==> config.mk <==
export PLATFORM = ihp-sg13g2
export DESIGN_NAME = viterbi_decoder_flat
export DESIGN_NICKNAME = d
export VERILOG_FILES = /design/src/rtl/conv_code_pkg.sv /design/src/rtl/viterbi_decoder_if.sv /design/src/rtl/viterbi_decoder_acs.sv /design/src/rtl/viterbi_decoder.sv /design/src/flat_wrapper.sv
export SDC_FILE = /design/constraint.sdc
export NUM_CORES = 1
export LEC_CHECK = 0
export ABC_AREA = 1
export BUFFER_PORTS_ARGS = -buffer_cell sg13g2_buf_2
export CAP_MARGIN = 20
export CORE_MARGIN = 20
export CORE_UTILIZATION = 59
export CTS_CLUSTER_SIZE = 5
export DETAILED_ROUTE_END_ITERATION = 8
export GPL_TIMING_DRIVEN = 1
export PLACE_DENSITY = 0.87
export SYNTH_ARGS = -nofsm -noshare
export SYNTH_HDL_FRONTEND = slang
export SYNTH_SLANG_ARGS = --single-unit
==> constraint.sdc <==
create_clock -name clk -period 15.9 [get_ports clk]
set_input_delay 3.18 -clock clk [delete_from_list [all_inputs] [get_ports clk]]
set_output_delay 3.18 -clock clk [all_outputs]
set_load 0.02 [all_outputs]
==> src/rtl/conv_code_pkg.sv <==
// conv_code_pkg: constants and helpers for the rate-1/2, K=3 (5/7 octal)
// convolutional code.
//   expected_pair(s, a): returns {e1, e0}, the code pair the encoder emits
//   when it is in state s = {d[-1], d[-2]} and takes input a = d.
package conv_code_pkg;

    localparam int K        = 3;
    localparam int N_STATES = 4;

    // Generator taps, ordered {d, d[-1], d[-2]}
    localparam logic [K-1:0] G0 = 3'b101;
    localparam logic [K-1:0] G1 = 3'b111;

    typedef logic [1:0] state_t;

    function automatic logic [1:0] expected_pair(state_t s, logic a);
        logic [K-1:0] taps;
        taps = {a, s};
        return {^(taps & G1), ^(taps & G0)};
    endfunction

endpackage

==> src/rtl/viterbi_decoder_if.sv <==
// viterbi_decoder_if: symbol-in / decoded-bit-out bus of the Viterbi decoder.
//   in_valid, c0, c1         : received code pair, accepted whenever in_valid is high
//   out_valid, out_bit       : single-cycle pulse carrying one decoded bit
//   best_metric [PM_W-1:0]   : pre-normalisation metric of the surviving path
//   master : symbol source / bit sink      slave : the decoder
interface viterbi_decoder_if #(parameter int PM_W = 6);

    logic            in_valid;
    logic            c0;
    logic            c1;
    logic            out_valid;
    logic            out_bit;
    logic [PM_W-1:0] best_metric;

    modport master (output in_valid, c0, c1,
                    input  out_valid, out_bit, best_metric);

    modport slave  (input  in_valid, c0, c1,
                    output out_valid, out_bit, best_metric);

endinterface

==> src/rtl/viterbi_decoder_acs.sv <==
// viterbi_acs: add-compare-select for one trellis state.
//   pm0_i, pm1_i [PM_W-1:0] : metrics of predecessors {b,0} and {b,1}
//   bm0_i, bm1_i [1:0]      : branch metrics from those predecessors
//   sum_o [PM_W:0]          : surviving candidate, one bit wider so it cannot wrap
//   dec_o                   : 1 when predecessor {b,1} won; ties go to {b,0}
module viterbi_acs #(
    parameter int PM_W = 6
) (
    input  logic [PM_W-1:0] pm0_i,
    input  logic [PM_W-1:0] pm1_i,
    input  logic [1:0]      bm0_i,
    input  logic [1:0]      bm1_i,
    output logic [PM_W:0]   sum_o,
    output logic            dec_o
);

    logic [PM_W:0] cand0, cand1;

    assign cand0 = {1'b0, pm0_i} + {{(PM_W-1){1'b0}}, bm0_i};
    assign cand1 = {1'b0, pm1_i} + {{(PM_W-1){1'b0}}, bm1_i};
    assign dec_o = (cand1 < cand0);
    assign sum_o = dec_o ? cand1 : cand0;

endmodule

==> src/rtl/viterbi_decoder.sv <==
// viterbi_decoder: hard-decision Viterbi decoder for the K=3, 5/7 octal code,
// register-exchange survivors, decoded bits released TB_DEPTH symbols late.
//   clk, reset (async, active-high), clear (sync restart, beats in_valid)
//   bus (slave) : in_valid/c0/c1 in, out_valid/out_bit/best_metric out
module viterbi_decoder
    import conv_code_pkg::*;
#(
    parameter int TB_DEPTH = 15,
    parameter int PM_W     = 6
) (
    input  logic               clk,
    input  logic               reset,
    input  logic               clear,
    viterbi_decoder_if.slave   bus
);

    localparam int             CNT_W  = $clog2(TB_DEPTH + 1);
    // Non-zero start states begin far behind so the path from state 0 wins early
    localparam logic [PM_W-1:0] PM_OFF = PM_W'(1) << (PM_W - 1);
    localparam logic [N_STATES-1:0][PM_W-1:0] PM_INIT =
        {PM_OFF, PM_OFF, PM_OFF, {PM_W{1'b0}}};

    function automatic logic [1:0] hamming(logic r0, logic r1, logic [1:0] e);
        return {1'b0, r0 ^ e[0]} + {1'b0, r1 ^ e[1]};
    endfunction

    logic [N_STATES-1:0][PM_W-1:0]     pm_q, pm_d, pm_new;
    logic [N_STATES-1:0][TB_DEPTH-1:0] surv_q, surv_d, surv_new;
    logic [CNT_W-1:0]                  cnt_q, cnt_d;
    logic                              out_valid_q, out_valid_d;
    logic                              out_bit_q, out_bit_d;
    logic [PM_W-1:0]                   best_metric_q, best_metric_d;

    logic [N_STATES-1:0][1:0]          bm0, bm1;
    logic [N_STATES-1:0][PM_W:0]       sum, norm;
    logic [N_STATES-1:0]               dec;
    logic [PM_W:0]                     min_w;
    state_t                            best;

    // Next state g = {a, b}; its predecessors are {b,0} and {b,1}
    for (genvar g = 0; g < N_STATES; g++) begin : g_acs
        localparam state_t P0 = state_t'((g % 2) * 2);
        localparam state_t P1 = state_t'((g % 2) * 2 + 1);
        localparam logic   A  = 1'(g / 2);

        assign bm0[g] = hamming(bus.c0, bus.c1, expected_pair(P0, A));
        assign bm1[g] = hamming(bus.c0, bus.c1, expected_pair(P1, A));

        viterbi_acs #(.PM_W(PM_W)) u_acs (
            .pm0_i (pm_q[P0]),
            .pm1_i (pm_q[P1]),
            .bm0_i (bm0[g]),
            .bm1_i (bm1[g]),
            .sum_o (sum[g]),
            .dec_o (dec[g])
        );

        assign surv_new[g] = {(dec[g] ? surv_q[P1][TB_DEPTH-2:0]
                                      : surv_q[P0][TB_DEPTH-2:0]), A};
    end

    // Strict '<' keeps the lowest index among equal minima, which is also
    // the lowest-index state whose normalised metric is zero.
    always_comb begin
        min_w = sum[0];
        best  = '0;
        for (int i = 1; i < N_STATES; i++) begin
            if (sum[i] < min_w) begin
                min_w = sum[i];
                best  = state_t'(i);
            end
        end
    end

    always_comb begin
        norm   = '0;
        pm_new = '0;
        for (int i = 0; i < N_STATES; i++) begin
            norm[i]   = sum[i] - min_w;
            pm_new[i] = norm[i][PM_W] ? {PM_W{1'b1}} : norm[i][PM_W-1:0];
        end
    end

    always_comb begin
        pm_d          = pm_q;
        surv_d        = surv_q;
        cnt_d         = cnt_q;
        out_valid_d   = 1'b0;
        out_bit_d     = out_bit_q;
        best_metric_d = best_metric_q;
        if (clear) begin
            pm_d          = PM_INIT;
            surv_d        = '0;
            cnt_d         = '0;
            out_bit_d     = 1'b0;
            best_metric_d = '0;
        end else if (bus.in_valid) begin
            pm_d   = pm_new;
            surv_d = surv_new;
            if (cnt_q != CNT_W'(TB_DEPTH))
                cnt_d = cnt_q + 1'b1;
            if (cnt_q >= CNT_W'(TB_DEPTH - 1)) begin
                out_valid_d   = 1'b1;
                out_bit_d     = surv_new[best][TB_DEPTH-1];
                best_metric_d = min_w[PM_W] ? {PM_W{1'b1}} : min_w[PM_W-1:0];
            end
        end
    end

    always_ff @(posedge clk or posedge reset) begin
        if (reset) begin
            pm_q          <= PM_INIT;
            surv_q        <= '0;
            cnt_q         <= '0;
            out_valid_q   <= 1'b0;
            out_bit_q     <= 1'b0;
            best_metric_q <= '0;
        end else begin
            pm_q          <= pm_d;
            surv_q        <= surv_d;
            cnt_q         <= cnt_d;
            out_valid_q   <= out_valid_d;
            out_bit_q     <= out_bit_d;
            best_metric_q <= best_metric_d;
        end
    end

    assign bus.out_valid   = out_valid_q;
    assign bus.out_bit     = out_bit_q;
    assign bus.best_metric = best_metric_q;

endmodule

==> src/flat_wrapper.sv <==
// flat-port wrapper written by rule: the top's interface ports become plain ports
module viterbi_decoder_flat import conv_code_pkg::*;
#(
    parameter int TB_DEPTH = 15,
    parameter int PM_W     = 6
)
  (clk, reset, clear, bus_in_valid, bus_c0, bus_c1, bus_out_valid, bus_out_bit, bus_best_metric);
  viterbi_decoder_if #(.PM_W(PM_W)) bus_i ();
  input  logic clk;
  input  logic reset;
  input  logic clear;
  input wire logic [$bits(bus_i.in_valid)-1:0] bus_in_valid;
  input wire logic [$bits(bus_i.c0)-1:0] bus_c0;
  input wire logic [$bits(bus_i.c1)-1:0] bus_c1;
  output wire logic [$bits(bus_i.out_valid)-1:0] bus_out_valid;
  output wire logic [$bits(bus_i.out_bit)-1:0] bus_out_bit;
  output wire logic [$bits(bus_i.best_metric)-1:0] bus_best_metric;
  assign bus_i.in_valid = bus_in_valid;
  assign bus_i.c0 = bus_c0;
  assign bus_i.c1 = bus_c1;
  assign bus_out_valid = bus_i.out_valid;
  assign bus_out_bit = bus_i.out_bit;
  assign bus_best_metric = bus_i.best_metric;
  viterbi_decoder #(.TB_DEPTH(TB_DEPTH), .PM_W(PM_W)) u_core (.clk(clk), .reset(reset), .clear(clear), .bus(bus_i));
endmodule
==> summary.md <==
The logs give 1 for the warning count from the yosys run and 34.60% for the sequential cell area fraction in the yosys report. Effective utilization at floorplan: 60.87%. Most area-hungry cell type in the Yosys netlist: sg13g2_dfrbpq_1.

Once the clock tree was built, the resizer swapped 0 gates to a different size. Hold repair after CTS inserted 0 buffers. The tree built by TritonCTS fans out to 86 sinks. The longest clock path from root to sink contains 2 buffers. The floorplan die area is 33730 sq um, and the number of synthesized register bits is 86.

The worst hold path was traced through 2 stages. The later pin in the worst-skew pair is clocked with a latency of 300 ps. The top cell types in the final layout, fill and taps aside, are 197 x sg13g2_nand2_1, 147 x sg13g2_o21ai_1, 140 x sg13g2_inv_1.

The maximum cell stage delay along the critical path is 510 ps, and the share of final-layout standard cells stronger than drive strength 1 is 11.40%. After detailed routing, the Metal4 layer carries 1.834 mm of wire. At the pin with the least slew margin, the transition time is 511.0 ps. 0 antenna diodes ended up in the layout. Once the clock tree was built, the setup fixing pass inserted 0 buffers. The run gives 4 as the number of H-tree levels. After synthesis, the mean cell area works out to 12.26 sq um. Category of cells accounting for the largest share of critical-path delay: simple AND/OR/NAND/NOR gates.

The post-detailed-route wirelength per cell was 22.59 microns; the residual DRC count was 0. STA classifies the critical path startpoint as an input port. The run finished, with violations left. Setup repair after global routing left no endpoint under its margin. In the routed layout, each cell is associated on average with a via count of 6.352. TritonCTS built the clock tree. Together, buffers and inverters on the worst path number 11. The violation count after the first detailed-routing iteration was 473.

For the total via count after detailed routing, the log shows 6632. The clock slew seen by the registers of the worst setup and hold paths is 30 ps. For the worst-case headroom to the max-slew limit, the log shows 79.62%. The core region is 20010 sq um. The cell at the slowest stage of the critical path was sg13g2_o21ai_1.

Leaving out fill and tap cells, the most frequent cell in the layout is sg13g2_nand2_1. STA puts the critical path data required time at 16080 ps. At the end of routability-driven placement, the weighted congestion stood at 0.4984.

The checks that failed: fanout limit. The die boundary height was 183.7 microns. In this run the core area contains 37 standard-cell rows.

The floorplan step set the die width to 183.7 microns. The flow inserted 0 tap cells. The tools report the number of max-fanout violations in the final report as 1. The capturing point of the worst reg2reg path was u_core.pm_q[16]$_DFFE_PP0P_. Derived from the worst setup path, the maximum achievable clock frequency is 0.1166 GHz. At the end of the flow the core is filled with cells to 64.84%.

Compared with the post-synthesis result, the final layout area differs by 6.510%. The post-detailed-route count of antenna-violating nets was 0; the synthesized net count was 999. Setup violations remaining at the end of the flow were counted as 0. The launch instance of the worst min-delay path is u_core.pm_q[14]$_DFFE_PP0P_. The clock arrives with 7.459 ps of skew.

The tools report the number of optimization iterations in the first detailed-route pass as 4. During placement, the flow inserted port buffers numbering 13. Wire segments on Metal3 add up to 9.658 mm in the final route. The worst path uses 53.92% of the clock period. The tools report the worst-case hold path end point as u_core.pm_q[14]$_DFFE_PP0P_.

In this run the critical register-to-register path is launched from u_core.pm_q[18]$_DFFE_PP0P_. For the post-route setup TNS, the log shows 0 ps. In this run, CTS created clock tree buffers numbering 17. The distinct cell type count of the synthesized netlist came out at 31. The remaining global-route overflow is 0, and the final critical delay including setup and external delays is 8573 ps. The worst hold path belongs to the class flop to flop. The tools report the origin of the worst setup path as bus_c0. Count of maximum capacitance violations: 0.

By area the synthesized netlist is led by sg13g2_dfrbpq_1 35%, sg13g2_nand2_1 12%, sg13g2_o21ai_1 11%. STA classifies the critical path endpoint as a flop. The count of nets after finishing was 1042; the top-area cell type share of the netlist area was 34.60%. The via count of the first global-routing pass is 6262, and the count of final max-slew check failures is 0. The cell area that synthesis handed to floorplanning was 12180 sq um.

Number of primary I/O pins: 14. The critical path is of the input port to flop type. The flop-to-flop setup slack was 10150 ps. Largest net degree at the start of global routing: 17. The cell count after synthesis came out at 993. The count of endpoints failing hold in the final timing report was 0. Along the worst path, the maximum fanout reaches 8. By instance count, the cell type seen most on the critical path is sg13g2_nand2_2.

The routed design has 23.58 mm of wire. STA puts the critical path data arrival time at 8750 ps. The global-route wire length before repair is 38.20 mm. In the final routing, the length of wire on Metal2 measures 12.05 mm. In this run the clock root is driven by a sg13g2_buf_8. Initial antenna violation count: 0.

Detailed placement ended at an HPWL of 17.70 mm. The total track usage was 9.631%; the worst reg-to-reg path cell count was 53.
[layout make-up]
type                    instances  area (sq um)
clock buffers                  17         749.3
repair buffers                 71         538.9
fillers                      1030          7034
inverters                     137         762.0
multi-input cells             723          6653
flip-flops and latches         86          4213
clock inverters                10         54.43
[metal layers]
metal / GRT usage (%) / part of all wire (%) / vias up
Metal5: 0 / 0.17 / -
Metal4: 0.3619 / 7.8 / 6
Metal3: 13.78 / 41 / 314
Metal2: 25.88 / 51 / 2991
Metal1: - / - / 3321
[synth_stat cells]
library cell / n
sg13g2_nor2_1: 54
sg13g2_buf_1: 26
sg13g2_and2_1: 2
sg13g2_xor2_1: 9
sg13g2_inv_1: 130
sg13g2_nand2b_1: 23
sg13g2_inv_4: 1
sg13g2_nand3_1: 43
sg13g2_nand2_1: 197
sg13g2_nor3_1: 2
sg13g2_a21o_1: 6
sg13g2_nand4_1: 6
sg13g2_buf_8: 8
sg13g2_nor2_2: 9
sg13g2_a221oi_1: 1
sg13g2_a21oi_1: 78
sg13g2_a22oi_1: 11
sg13g2_dlygate4sd2_1: 1
sg13g2_or3_2: 1
sg13g2_buf_2: 3
sg13g2_o21ai_1: 147
sg13g2_nand3b_1: 1
sg13g2_nand2_2: 61
sg13g2_nor2b_1: 15
sg13g2_a21oi_2: 4
sg13g2_inv_2: 6
sg13g2_xnor2_1: 43
sg13g2_buf_4: 9
sg13g2_dfrbpq_1: 86
sg13g2_nor3_2: 7
sg13g2_or2_1: 3
[tightest hold or removal path: cells and delay by family (launching register included)]
kind | cells | cell delay (ps)
DFF | 1 | 180
and+or+nand+nor | 2 | 80
[per-stage QoR]
stage / hold WS (ps) / std cells / instance area, sq um / setup WS [ps]
2_1_floorplan: 267.9 / 993 / 12180 / 8736
3_3_place_gp: 278.2 / 1017 / 12170 / 7462
3_5_place_dp: 286.7 / 1017 / 12170 / 7260
4_1_cts: 298.7 / 1044 / 12970 / 7452
5_1_grt: 314.6 / 1044 / 12970 / 6798
6_report: 296.0 / 1044 / 12970 / 7327
[state kept, by name, indices dropped and copies added (netlist names)]
| name | count |
|---|---|
| u_core.cnt_q | 4 |
| u_core.surv_q | 50 |
| u_core.bus.best_metric | 6 |
| u_core.bus.out_valid | 1 |
| u_core.bus.out_bit | 1 |
| u_core.pm_q | 24 |
[how the worst max path moves through the flow]
stage | end | slack [ps] | depth (start not counted)
floorplan | u_core.pm_q[13]$_DFFE_PP0P_ | 8740 | 56
global placement | u_core.pm_q[16]$_DFFE_PP0P_ | 7460 | 56
detailed placement | u_core.pm_q[16]$_DFFE_PP0P_ | 7260 | 56
CTS | u_core.pm_q[16]$_DFFE_PP0P_ | 7450 | 56
global route | u_core.pm_q[16]$_DFFE_PP0P_ | 6800 | 52
finish | u_core.pm_q[16]$_DFFE_PP0P_ | 7330 | 56
[kinds of logic after synthesis]
family	after synthesis	share of synthesized area, %
and+or+nand+nor	424	29.47
AOI/OAI and AO/OA	247	18.96
buffers and inverters	184	10.77
DFF	86	34.60
xor gates and xnor gates	52	6.198
Power is not shown: default switching activity piles up to over one toggle a cycle in this logic, so the estimate is an artifact.
